## src/rtl/ps2_pkg.sv

```systemverilog
// rtl/ps2_pkg.sv - PS/2 scancode constants, frame FSM encoding and code classification helper
package ps2_pkg;

    localparam logic [7:0] SC_PREFIX_EXT = 8'hE0;
    localparam logic [7:0] SC_PREFIX_BRK = 8'hF0;
    localparam logic [7:0] SC_BAT        = 8'hAA;
    localparam logic [7:0] SC_ACK        = 8'hFA;
    localparam logic [7:0] SC_ECHO       = 8'hEE;
    localparam logic [7:0] SC_RESEND     = 8'hFE;
    localparam logic [7:0] SC_ERR0       = 8'h00;
    localparam logic [7:0] SC_ERR1       = 8'hFF;
    localparam logic [7:0] SC_PAUSE      = 8'hE1;

    // Arrow keys as the game datapath expects them (E0-prefixed on the wire)
    localparam logic [7:0] SC_LEFT  = 8'h6B;
    localparam logic [7:0] SC_RIGHT = 8'h74;
    localparam logic [7:0] SC_UP    = 8'h75;
    localparam logic [7:0] SC_DOWN  = 8'h72;

    typedef enum logic [1:0] {
        IDLE   = 2'd0,
        DATA   = 2'd1,
        PARITY = 2'd2,
        STOP   = 2'd3
    } frame_state_e;

    // Keyboard status/response bytes that never reach the datapath
    function automatic logic is_ignored_code(input logic [7:0] code);
        return code inside {SC_BAT, SC_ACK, SC_ECHO, SC_RESEND, SC_ERR0, SC_ERR1, SC_PAUSE};
    endfunction

endpackage

```

## src/rtl/ps2_frame_rx.sv

```systemverilog
// rtl/ps2_frame_rx.sv - PS/2 line sync, clock glitch filter, frame FSM and timeout; PS2_PARITY_CHECK_EN adds odd-parity acceptance
module ps2_frame_rx
    import ps2_pkg::*;
#(
    parameter int FILTER_LEN     = 4,
    parameter int TIMEOUT_CYCLES = 10000
) (
    input  logic       clk,
    input  logic       reset,
    input  logic       ps2_clk,
    input  logic       ps2_data,
    output logic [7:0] rx_byte,
    output logic       byte_ok,
    output logic       frame_err
);

    localparam int FLT_W = $clog2(FILTER_LEN + 1);
    localparam int TO_W  = $clog2(TIMEOUT_CYCLES + 1);
    localparam logic [FLT_W-1:0] FLT_LAST = FLT_W'(FILTER_LEN - 1);
    localparam logic [TO_W-1:0]  TO_LAST  = TO_W'(TIMEOUT_CYCLES - 1);

    frame_state_e     state_q, state_d;
    logic             clk_s1_q, clk_s1_d, clk_s2_q, clk_s2_d;
    logic             dat_s1_q, dat_s1_d, dat_s2_q, dat_s2_d;
    logic             filt_q, filt_d, filt_prev_q, filt_prev_d;
    logic [FLT_W-1:0] filt_cnt_q, filt_cnt_d;
    logic [TO_W-1:0]  to_cnt_q, to_cnt_d;
    logic [7:0]       shift_q, shift_d;
    logic [2:0]       bit_cnt_q, bit_cnt_d;
    logic             fall, timeout, parity_ok, stop_hit;
`ifdef PS2_PARITY_CHECK_EN
    logic             par_q, par_d;
`endif

    // Synchronizers and filter: the accepted clock level flips only after FILTER_LEN differing samples in a row
    always_comb begin
        clk_s1_d    = ps2_clk;
        clk_s2_d    = clk_s1_q;
        dat_s1_d    = ps2_data;
        dat_s2_d    = dat_s1_q;
        filt_d      = filt_q;
        filt_cnt_d  = '0;
        if (clk_s2_q != filt_q) begin
            if (filt_cnt_q == FLT_LAST) begin
                filt_d = clk_s2_q;
            end else begin
                filt_cnt_d = filt_cnt_q + 1'b1;
            end
        end
        filt_prev_d = filt_q;
        fall        = filt_prev_q & ~filt_q;
    end

    // Line sampling and filter state; idle lines read as 1 out of reset
    always_ff @(posedge clk or posedge reset) begin
        if (reset) begin
            clk_s1_q    <= 1'b1;
            clk_s2_q    <= 1'b1;
            dat_s1_q    <= 1'b1;
            dat_s2_q    <= 1'b1;
            filt_q      <= 1'b1;
            filt_prev_q <= 1'b1;
            filt_cnt_q  <= '0;
        end else begin
            clk_s1_q    <= clk_s1_d;
            clk_s2_q    <= clk_s2_d;
            dat_s1_q    <= dat_s1_d;
            dat_s2_q    <= dat_s2_d;
            filt_q      <= filt_d;
            filt_prev_q <= filt_prev_d;
            filt_cnt_q  <= filt_cnt_d;
        end
    end

    // Bit shifting and the inactivity counter; an edge in the timeout cycle wins and restarts the count
    always_comb begin
        timeout   = (state_q != IDLE) && !fall && (to_cnt_q == TO_LAST);
        shift_d   = shift_q;
        bit_cnt_d = bit_cnt_q;
        if (fall || timeout || state_q == IDLE) begin
            to_cnt_d = '0;
        end else begin
            to_cnt_d = to_cnt_q + 1'b1;
        end
        if (fall) begin
            case (state_q)
                IDLE: bit_cnt_d = '0;
                DATA: begin
                    shift_d   = {dat_s2_q, shift_q[7:1]};
                    bit_cnt_d = bit_cnt_q + 1'b1;
                end
                default: ;
            endcase
        end
`ifdef PS2_PARITY_CHECK_EN
        par_d = par_q;
        if (fall && state_q == PARITY) begin
            par_d = dat_s2_q;
        end
`endif
    end

    // Frame datapath registers
    always_ff @(posedge clk or posedge reset) begin
        if (reset) begin
            to_cnt_q  <= '0;
            shift_q   <= '0;
            bit_cnt_q <= '0;
`ifdef PS2_PARITY_CHECK_EN
            par_q     <= 1'b0;
`endif
        end else begin
            to_cnt_q  <= to_cnt_d;
            shift_q   <= shift_d;
            bit_cnt_q <= bit_cnt_d;
`ifdef PS2_PARITY_CHECK_EN
            par_q     <= par_d;
`endif
        end
    end

    // Frame FSM state register
    always_ff @(posedge clk or posedge reset) begin
        if (reset) begin
            state_q <= IDLE;
        end else begin
            state_q <= state_d;
        end
    end

    // Frame FSM next state: advance only on accepted falling edges, abandon on timeout
    always_comb begin
        state_d = state_q;
        if (timeout) begin
            state_d = IDLE;
        end else if (fall) begin
            case (state_q)
                IDLE:    if (!dat_s2_q) state_d = DATA;
                DATA:    if (bit_cnt_q == 3'd7) state_d = PARITY;
                PARITY:  state_d = STOP;
                STOP:    state_d = IDLE;
                default: state_d = IDLE;
            endcase
        end
    end

    // Frame FSM outputs: accept on a good stop bit, flag bad stop/parity or timeout
    always_comb begin
`ifdef PS2_PARITY_CHECK_EN
        parity_ok = ^{shift_q, par_q};
`else
        parity_ok = 1'b1;
`endif
        stop_hit  = fall && (state_q == STOP);
        byte_ok   = stop_hit && dat_s2_q && parity_ok;
        frame_err = timeout || (stop_hit && !(dat_s2_q && parity_ok));
        rx_byte   = shift_q;
    end

endmodule

```

## src/rtl/ps2_key_decoder.sv

```systemverilog
// rtl/ps2_key_decoder.sv - PS/2 keyboard receiver with E0/F0 prefix decoding; PS2_PARITY_CHECK_EN enables parity checking
module ps2_key_decoder
    import ps2_pkg::*;
#(
    parameter int FILTER_LEN     = 4,
    parameter int TIMEOUT_CYCLES = 10000
) (
    input  logic       clk,
    input  logic       reset,
    input  logic       ps2_clk,
    input  logic       ps2_data,
    output logic [7:0] keycode,
    output logic       key_make,
    output logic       key_ext,
    output logic       key_valid,
    output logic       frame_err
);

    logic [7:0] rx_byte;
    logic       rx_ok, rx_err;
    logic [7:0] keycode_q, keycode_d;
    logic       key_make_q, key_make_d, key_ext_q, key_ext_d;
    logic       key_valid_q, key_valid_d, frame_err_q, frame_err_d;
    logic       ext_pend_q, ext_pend_d, brk_pend_q, brk_pend_d;

    ps2_frame_rx #(
        .FILTER_LEN     (FILTER_LEN),
        .TIMEOUT_CYCLES (TIMEOUT_CYCLES)
    ) u_frame_rx (
        .clk       (clk),
        .reset     (reset),
        .ps2_clk   (ps2_clk),
        .ps2_data  (ps2_data),
        .rx_byte   (rx_byte),
        .byte_ok   (rx_ok),
        .frame_err (rx_err)
    );

    // Scancode layer: prefixes arm flags, status bytes are dropped, anything else is a key event
    always_comb begin
        keycode_d   = keycode_q;
        key_make_d  = key_make_q;
        key_ext_d   = key_ext_q;
        ext_pend_d  = ext_pend_q;
        brk_pend_d  = brk_pend_q;
        key_valid_d = 1'b0;
        frame_err_d = rx_err;
        if (rx_err) begin
            ext_pend_d = 1'b0;
            brk_pend_d = 1'b0;
        end else if (rx_ok) begin
            if (rx_byte == SC_PREFIX_EXT) begin
                ext_pend_d = 1'b1;
            end else if (rx_byte == SC_PREFIX_BRK) begin
                brk_pend_d = 1'b1;
            end else begin
                ext_pend_d = 1'b0;
                brk_pend_d = 1'b0;
                if (!is_ignored_code(rx_byte)) begin
                    keycode_d   = rx_byte;
                    key_make_d  = ~brk_pend_q;
                    key_ext_d   = ext_pend_q;
                    key_valid_d = 1'b1;
                end
            end
        end
    end

    // Held key outputs, pulses and pending prefix flags
    always_ff @(posedge clk or posedge reset) begin
        if (reset) begin
            keycode_q   <= '0;
            key_make_q  <= 1'b0;
            key_ext_q   <= 1'b0;
            key_valid_q <= 1'b0;
            frame_err_q <= 1'b0;
            ext_pend_q  <= 1'b0;
            brk_pend_q  <= 1'b0;
        end else begin
            keycode_q   <= keycode_d;
            key_make_q  <= key_make_d;
            key_ext_q   <= key_ext_d;
            key_valid_q <= key_valid_d;
            frame_err_q <= frame_err_d;
            ext_pend_q  <= ext_pend_d;
            brk_pend_q  <= brk_pend_d;
        end
    end

    assign keycode   = keycode_q;
    assign key_make  = key_make_q;
    assign key_ext   = key_ext_q;
    assign key_valid = key_valid_q;
    assign frame_err = frame_err_q;

endmodule

```

## config.mk

```make
export PLATFORM = asap7
export DESIGN_NAME = ps2_key_decoder
export DESIGN_NICKNAME = d
export VERILOG_FILES = /design/src/rtl/ps2_pkg.sv /design/src/rtl/ps2_frame_rx.sv /design/src/rtl/ps2_key_decoder.sv
export SDC_FILE = /design/constraint.sdc
export NUM_CORES = 1
export LEC_CHECK = 0
export BUFFER_PORTS_ARGS = -buffer_cell BUFx2_ASAP7_75t_R
export CAP_MARGIN = 0
export CORE_MARGIN = 1.2
export CORE_UTILIZATION = 55
export CORNER = BC
export DETAILED_ROUTE_END_ITERATION = 16
export PLACE_DENSITY = 0.75
export SLEW_MARGIN = 5
export SYNTH_ARGS = -nofsm -noshare
export SYNTH_HDL_FRONTEND = slang
export SYNTH_HIERARCHICAL = 1
export SYNTH_MINIMUM_KEEP_SIZE = 0
export SYNTH_SLANG_ARGS = --single-unit
```

## constraint.sdc

```tcl
# times in ps, capacitances in fF
create_clock -name clk -period 315 [get_ports clk]
set_input_delay 63 -clock clk [delete_from_list [all_inputs] [get_ports clk]]
set_output_delay 63 -clock clk [all_outputs]
set_load 2 [all_outputs]
```

* After elaboration in Yosys (flattened, before gate mapping)
Cells that the tools add are included.
Word-level totals: register bits after elaboration 50, input bits 4, output and inout bits 12, logic and storage cells 93
Cells by class: add/sub/neg operators 3, equality and inequality tests 19, muxes and demuxes 22, bitwise logic cells 7, reduce and logical (&&, ||, !) cells 24
Operators by type and width (number):
- 8-bit equality test (second input constant) | 8
- 14-bit by 1-bit adder with 14-bit output (second input constant) | 1
- 14-bit equality test (second input constant) | 1
- 14-bit two-way mux | 1
- 1-bit two-way mux | 13
- 2-bit AND reduction | 5
- 8-bit zero test | 1
- 2-bit two-way mux | 4
- 2-bit one-hot mux with 4 select lines | 1
- 2-bit nonzero test | 4
- 7-bit nonzero test | 1
- 3-bit by 1-bit adder with 3-bit output (second input constant) | 2
- 3-bit two-way mux | 2
- 3-bit != test (second input constant) | 2
- 1-bit NOT | 6
- 3-bit one-hot mux with 2 select lines | 1
- 1-bit logical AND | 5
- 5-bit AND reduction | 1
- 2-bit equality test (second input constant) | 2
- 3-bit by 2-bit equality test with 1-bit output (second input constant) | 1
- 3-bit equality test (second input constant) | 1
- 1-bit logical OR | 3
- 3-bit by 1-bit != test with 1-bit output (second input constant) | 1
- 3-bit AND reduction | 1
- 6 further kinds | 7

* Logic depth before layout (Yosys ltp)
Gate-level depths: netlist of run 1.
word-level depth 8, depth in mapped cells 11, mapped depth without buffers 9

* By module
Netlist of run 1, hierarchy kept.
Modules (own cells, without submodules):
- ps2_frame_rx | times used 1, cells an instance 160, area each 24.888 sq um, seq. area each 13.647 sq um
- ps2_key_decoder | times used 1, cells an instance 79, area each 10.818 sq um, seq. area each 5.307 sq um

* Worst setup path before layout of run 1
No wires, ideal clock.
path type register to register, start point register u_frame_rx.state_q[1], end point register keycode_q[4], in the netlist keycode[4], setup time 14.7 ps, arrival 248.7 ps, setup slack 51.6 ps, cell stages (with the launch flop) 12, path through DFFASRHQNx1 -> BUFx2 -> OA31x2 -> OR4x1 -> NOR2x1 -> AO21x1 -> INVx1 -> OA211x2 -> OA211x2 -> NAND2x2 -> BUFx6f -> OA21x2
Between the ends: cells in the longest elaborated chain, start to end 6
Ends and longest elaborated chain:
- from (decl) | RTL line ps2_frame_rx.sv:22 | frame_state_e state_q, state_d;
- from (signal assigned) | RTL line ps2_frame_rx.sv:127 | state_q <= state_d;
- 2-bit equality test / 2-bit nonzero test (equally long branches) | RTL line ps2_frame_rx.sv:154, ps2_frame_rx.sv:77
- 1-bit logical AND, on equally long branches | RTL line ps2_frame_rx.sv:154, ps2_frame_rx.sv:77
- 1-bit logical AND, on equally long branches | RTL line ps2_frame_rx.sv:156, ps2_frame_rx.sv:77
- 1-bit logical OR (*) | RTL line ps2_frame_rx.sv:156 | frame_err = timeout || (stop_hit && !(dat_s2_q && parity_ok));
- via frame_err_d | RTL line ps2_key_decoder.sv:23 | logic key_valid_q, key_valid_d, frame_err_q, frame_err_d;
- 1-bit NOT (no source line) (*)
- 5-bit AND reduction (no source line) (*)
- to (signal assigned) | RTL line ps2_key_decoder.sv:80 | keycode_q <= keycode_d;
- to (decl) | RTL line ps2_key_decoder.sv:21 | logic [7:0] keycode_q, keycode_d;
The timed path passes the listed nets; every way through them passes the cells marked *. A chain may end at the register's enable or synchronous reset.

* Final worst setup path of run 1
start point register u_frame_rx.to_cnt_q[1], end point register keycode_q[2], in the netlist keycode[2]
Between the ends: cells in the longest elaborated chain, start to end 5
Ends and longest elaborated chain:
- from (decl) | RTL line ps2_frame_rx.sv:27 | logic [TO_W-1:0] to_cnt_q, to_cnt_d;
- from (signal assigned) | RTL line ps2_frame_rx.sv:113 | to_cnt_q <= to_cnt_d;
- 14-bit equality test | RTL line ps2_frame_rx.sv:77 | timeout = (state_q != IDLE) && !fall && (to_cnt_q == TO_LAST);
- 1-bit logical AND | RTL line ps2_frame_rx.sv:77
- 1-bit logical OR | RTL line ps2_frame_rx.sv:156
- via frame_err_d | RTL line ps2_key_decoder.sv:23
- 1-bit NOT (no source line)
- 5-bit AND reduction (no source line)
The timed path passes the listed nets, and every way through them passes these cells.

==> results of run 1 <==
-- stage by stage --
| step | instances | power [mW] | util, % |
|---|---|---|---|
| 6_report | 362 | 0.782 | 64.9 |
| 5_1_grt | 362 | 0.813 | 64.9 |
| 4_1_cts | 362 | 0.787 | 64.9 |
| 3_5_place_dp | 354 | 0.683 | 64.0 |
| 3_3_place_gp | 354 | 0.679 | 64.0 |
| 2_1_floorplan | 287 | 0.641 | - |
-- final cells by class --
| cell class | count | area share, % |
|---|---|---|
| clock inverter | 2 | 0.395 |
| inverter | 42 | 4.52 |
| multi-input combinational | 135 | 34.2 |
| timing repair buffer | 19 | 3.55 |
| sequential | 50 | 46.7 |
| tap | 58 | 4.16 |
| clock buffer | 6 | 1.08 |
| tie | 50 | 5.38 |
-- logic make-up (layout without fill, tap and decap cells) --
kind of cell | Yosys count | in the layout | synth area share, %
simple gates | 76 | 76 | 20.3
buf+inv | 52 | 69 | 7.72
compound gates | 51 | 51 | 15.0
flops | 50 | 50 | 53.1
xor+xnor | 8 | 8 | 3.59
other cells | 2 | 50 | 0.245
-- worst max-delay path by stage --
stage                     cells after the start         end                   start
after floorplan                              11  keycode[4]   u_frame_rx/state_q[1]
after global placement                        9  keycode[2]  u_frame_rx/to_cnt_q[9]
after detailed placement                      9  keycode[6]  u_frame_rx/to_cnt_q[9]
after CTS                                     9  keycode[2]  u_frame_rx/to_cnt_q[1]
after global routing                          9  keycode[0]  u_frame_rx/to_cnt_q[1]
final                                         9  keycode[2]  u_frame_rx/to_cnt_q[1]
-- state kept, by name, summed over array words and instances (netlist names) --
register and flops:
brk_pend_q 1, ext_pend_q 1, frame_err 1, key_ext 1, key_make 1, key_valid 1
keycode 8, u_frame_rx/bit_cnt_q 3, u_frame_rx/clk_s1_q 1, u_frame_rx/clk_s2_q 1, u_frame_rx/dat_s1_q 1, u_frame_rx/dat_s2_q 1
u_frame_rx/filt_cnt_q 3, u_frame_rx/filt_prev_d 1, u_frame_rx/filt_prev_q 1, u_frame_rx/rx_byte 8, u_frame_rx/state_q 2, u_frame_rx/to_cnt_q 14
-- layer usage --
layer / GRT usage (%) / vias up
M3: 12.6 / 68
M1: - / 858
M4: 1.79 / 8
M5: 1.55 / 0
M2: 13.1 / 1210
M7: 0 / -
M6: 0 / 0
-- critical path: cells and delay by family, from the launching register on --
family	cells	cell delay (ps)
AND/OR/NAND/NOR	3	94
flip-flops	1	59
buffers and inverters	2	15
AO/OA/AOI/OAI	4	107
-- power breakdown --
group | leakage (nW) | total [mW] | internal, mW | switching (mW)
combinational | 12.7 | 0.344 | 0.167 | 0.177
sequential | 5.50 | 0.332 | 0.280 | 0.0511
clock | 0.375 | 0.106 | 0.0298 | 0.0764
-- cell usage after synthesis --
library cell / count
AND2x2: 10
AND3x1: 12
AND3x2: 2
AND4x1: 3
AND5x1: 1
AO21x1: 15
AOI21x1: 4
AOI22x1: 1
BUFx2: 5
BUFx3: 3
BUFx6f: 2
DFFASRHQNx1: 50
INVx1: 42
NAND2x1: 16
NAND2x2: 1
NAND3x1: 1
NOR2x1: 6
NOR3x1: 1
OA211x2: 5
OA21x2: 19
OA31x2: 1
OAI21x1: 6
OR2x2: 1
OR2x4: 1
OR3x1: 9
OR3x4: 1
OR4x1: 6
OR4x2: 2
OR5x1: 3
TIEHIx1: 2
XNOR2x2: 2
XOR2x2: 6
==> results.yml, run 1 <==
outcome:
  status: "finished, final reports clean"
sta:
  hold-worst-slack_ps: 16.5
  max_freq_mhz: 3460
  hold_viol: 0
  rsz0062_at_grt: "false"
  final_max_slew_viol_count: 0
  fin_crit_ps: 289
  setup_ws_ps: 25.9
  relSlewSlack_pct: 52.4
  worst_clock_skew_ps: 4.51
  finalSetupViolations: 0
  tightest_slew_ps: 152
  fin_tns_setup_ps: 0
  period_share_pct: 91.8
power:
  peakVddDrop_v: 0.00416
  powerDensity_nw_per_um2: 19300
  power_leakage_nw: 18.6
synth:
  syn_area_per_cell_um2: 0.149
  synth_cells: 239
  synth_top_area_share_pct: 53.1
  yosys.area.top_type: "DFFASRHQNx1"
  yosysWarnings: 33
  synth-seq-area-share_pct: 53.1
  ys_ff_latch: 50
  yosys-top-cells-area: "DFFASRHQNx1 53%, OA21x2 5.4%, INVx1 5.1%, NAND2x1 3.9%, AO21x1 3.7%"
  synth.distinct_cells: 32
  synth.cell_area_um2: 35.7
cells_and_area:
  layout.cells.most_common_list: "50 x DFFASRHQNx1, 50 x TIEHIx1, 42 x INVx1"
  fillCellCount: 353
  final_area_um2: 40.6
  regArea_um2: 19.0
  finalNetCount: 307
  insertedDiodeCount: 0
  multi_input_area_um2: 13.9
  drive_gt1_share_pct: 25.7
  synthToLayoutAreaGrowth_pct: 13.8
route:
  highest_layer: "M5"
  ant_nets: 0
  drc: 0
  viasPerCell: 5.92
  wl_m2_um: 201
  post_drt_wl_per_cell_um: 1.37
  wl_m4_um: 26
  via_count: 2144
  drtIter0Drc: 25
  wl_um: 495
  drtPass1Iterations: 3
  m3_length_um: 258
critical_path:
  crit_slowest_cell: "DFFASRHQNx1"
  reg2reg_to: "keycode[2]"
  required_ps: 344
  crit_fanout: 11
  startpoint_type: "flop"
  path_cells: "OR4x1 -> INVx1 -> AND4x1 -> AO21x1 -> INVx1 -> OA211x2 -> OA211x2 -> NAND2x2 -> OA21x2"
  timing.rr.start: "u_frame_rx/to_cnt_q[1]"
  critical_path_class: "flop to flop"
  max_stage_delay_ps: 59
  crit_arrival_ps: 318
  endpoint_kind: "flop"
  r2r_slack_ps: 26
  reg2reg_depth: 9
placed_design:
  numPortBuffers: 15
  placed_area_um2: 40.0
  dp_slack_ps: 32.2
  gp_congestion: 0.540
  hpwlAfterDp_um: 377
clock_network:
  numCtsBuffers: 5
  clkSinkCount: 50
  postCtsResizedCells: 0
  root_buffer: "BUFx2"
  htreeDepth: 2
  ctsLongestPathBuffers: 2
  clk_latency_ps: 42
  tritoncts: "done"
  hold_buffers: 0
  path_clk_slew_ps: 33
  postCtsSetupBuffers: 0
floorplan:
  core-area_um2: 62.6
  die-area_um2: 109
  die_x_um: 10.5
  row_count: 29
  initial_core_util_pct: 57.1
  io_pins: 16
  die_y_um: 10.5
worst_hold_path:
  worstHoldStart: "ps2_data"
  hold_path_end: "u_frame_rx/dat_s1_q"
  worstHoldPathCells: 1
  holdCritPathClass: "primary input to flop"
job:
  cap_violations: 0
global_route:
  grt.overflow.total: 0
  grt_max_degree: 24
  grt_pass1_wl_um: 876
  track_usage_pct: 5.97
  grt_pass1_vias: 2024
Note: power is estimated with default switching activity, not from simulation.
==> inputs of run 2 (changes only) <==
--- a/config.mk
+++ b/config.mk
@@ -5,7 +5,7 @@
 export SDC_FILE = /design/constraint.sdc
 export NUM_CORES = 1
 export LEC_CHECK = 0
-export BUFFER_PORTS_ARGS = -buffer_cell BUFx2_ASAP7_75t_R
+export BUFFER_PORTS_ARGS = -buffer_cell BUFx4_ASAP7_75t_R
 export CAP_MARGIN = 0
 export CORE_MARGIN = 1.2
 export CORE_UTILIZATION = 55
==> run 2 against run 1 <==
  * Critical path type unchanged
  * Maximum frequency is 0.29% lower
  * Clock-buffer cell count rose by 1
  * Non-clock buffer count unchanged
  * Total power rose by 4.4%
  * Routed wire length shrank 1.2%
  * Highest routed layer unchanged
==> results.yml, run 2 (synthesis results as in run 1) <==
global_route:
  grt.overflow.total: 0
  grt_pass1_wl_um: 861
  grt_max_degree: 25
  grt_pass1_vias: 1989
  track_usage_pct: 5.85
worst_hold_path:
  worstHoldPathCells: 1
  hold_path_end: "u_frame_rx/clk_s1_q"
  holdCritPathClass: "primary input to flop"
  worstHoldStart: "ps2_clk"
clock_network:
  ctsLongestPathBuffers: 2
  clkSinkCount: 50
  htreeDepth: 2
  numCtsBuffers: 5
  path_clk_slew_ps: 33
  root_buffer: "BUFx2"
  postCtsSetupBuffers: 0
  tritoncts: "done"
  clk_latency_ps: 42
  hold_buffers: 0
  postCtsResizedCells: 0
sta:
  finalSetupViolations: 0
  fin_crit_ps: 290
  rsz0062_at_grt: "false"
  max_freq_mhz: 3450
  fin_tns_setup_ps: 0
  period_share_pct: 92.1
  setup_ws_ps: 25.0
  relSlewSlack_pct: 49.3
  final_max_slew_viol_count: 0
  tightest_slew_ps: 162
  hold_viol: 0
  worst_clock_skew_ps: 4.54
cells_and_area:
  largest_register: "u_frame_rx/to_cnt_q"
  drive_gt1_share_pct: 25.7
  insertedDiodeCount: 0
  layout.cells.most_common_list: "50 x DFFASRHQNx1, 50 x TIEHIx1, 42 x INVx1"
  largest_reg_flops: 14
  fin_cells: 362
  finalNetCount: 307
  synthToLayoutAreaGrowth_pct: 15.6
power:
  peakVddDrop_v: 0.00381
  p_int_mw: 0.512
  power.switching_mw: 0.305
  power_frac_comb_pct: 43.4
  power_leakage_nw: 19.3
  p_seq_share_pct: 40.6
  clock_power_share_pct: 15.9
  powerDensity_nw_per_um2: 19800
  swShare_pct: 37.4
placed_design:
  hpwlAfterDp_um: 373
  gp_congestion: 0.531
  dp_slack_ps: 31.8
  dpl.cell_count: 354
  numPortBuffers: 15
floorplan:
  die_y_um: 10.5
  die-area_um2: 109
  io_pins: 16
  die_x_um: 10.5
  initial_core_util_pct: 57.1
  row_count: 29
  core-area_um2: 62.6
outcome:
  status: "finished, final reports clean"
route:
  drc: 0
  post_drt_wl_per_cell_um: 1.35
  via_count: 2181
  m3_length_um: 254
  wl_um: 489
  viasPerCell: 6.02
  wl_m4_um: 22
  ant_nets: 0
  drtPass1Iterations: 2
  wl_m2_um: 205
  drtIter0Drc: 26
critical_path:
  endpoint_kind: "flop"
  required_ps: 345
  timing.rr.start: "u_frame_rx/to_cnt_q[1]"
  r2r_slack_ps: 25
  crit_arrival_ps: 320
  reg2reg_depth: 9
  startpoint: "u_frame_rx/to_cnt_q[1]"
  startpoint_type: "flop"
  reg2reg_to: "keycode[0]"
  crit_fanout: 11
  critical_path_class: "flop to flop"
job:
  cap_violations: 0
run 2: cell count changes in the layout (fill, tap and decap cells not counted):
cell	before	now
INVx5	0	1
INVx4	1	0
BUFx4	0	15
BUFx2	21	5
BUFx8	0	2
INVx3	1	0
run 2: worst max path at each step:
| stage | to | depth (start not counted) |
|---|---|---|
| 2_1_floorplan | keycode[4] | 11 |
| 3_3_place_gp | keycode[1] | 9 |
| 3_5_place_dp | keycode[0] | 9 |
| 4_1_cts | keycode[0] | 9 |
| 5_1_grt | keycode[3] | 9 |
| 6_report | keycode[0] | 9 |
run 2: area by class of cell:
class | count | area, um2
inverter | 42 | 1.84
timing repair buffer | 19 | 1.88
multi-input combinational | 135 | 13.9
tap | 58 | 1.69
clock buffer | 7 | 0.714
clock inverter | 1 | 0.102
sequential | 50 | 19.0
fill | 337 | 21.3
tie | 50 | 2.19
run 2: worst max-delay path, stage by stage, from the launching register on:
cell and delay (ps):
DFFASRHQNx1 58, OR4x1 39, INVx1 9, AND4x1 30, AO21x1 19, INVx1 6
OA211x2 26, OA211x2 40, NAND2x2 25, OA21x2 22
run 2: routing by layer:
layer  part of all wire, %  GRT usage (%)
M2                      42           13.5
M3                      52           11.9
M7                       0              0
M6                       0              0
M5                     1.6           1.55
M4                     4.5           1.64
run 2: power groups by stage:
stage | Sequential (mW) | Combinational (mW) | Clock (mW)
2_1_floorplan | 0.335 | 0.306 | 0
3_3_place_gp | 0.337 | 0.353 | 0
3_5_place_dp | 0.338 | 0.355 | 0
4_1_cts | 0.332 | 0.356 | 0.132
5_1_grt | 0.336 | 0.373 | 0.138
6_report | 0.332 | 0.355 | 0.130
run 2: through the flow:
stage,power (mW),area (um2),util [%],hold WS [ps]
6_report,0.817,41.3,66.0,21.1
5_1_grt,0.846,41.3,66.0,17.7
4_1_cts,0.819,41.3,66.0,20.3
3_5_place_dp,0.693,40.5,64.7,31.6
3_3_place_gp,0.690,40.5,64.7,31.1
2_1_floorplan,0.641,37.8,-,30.8
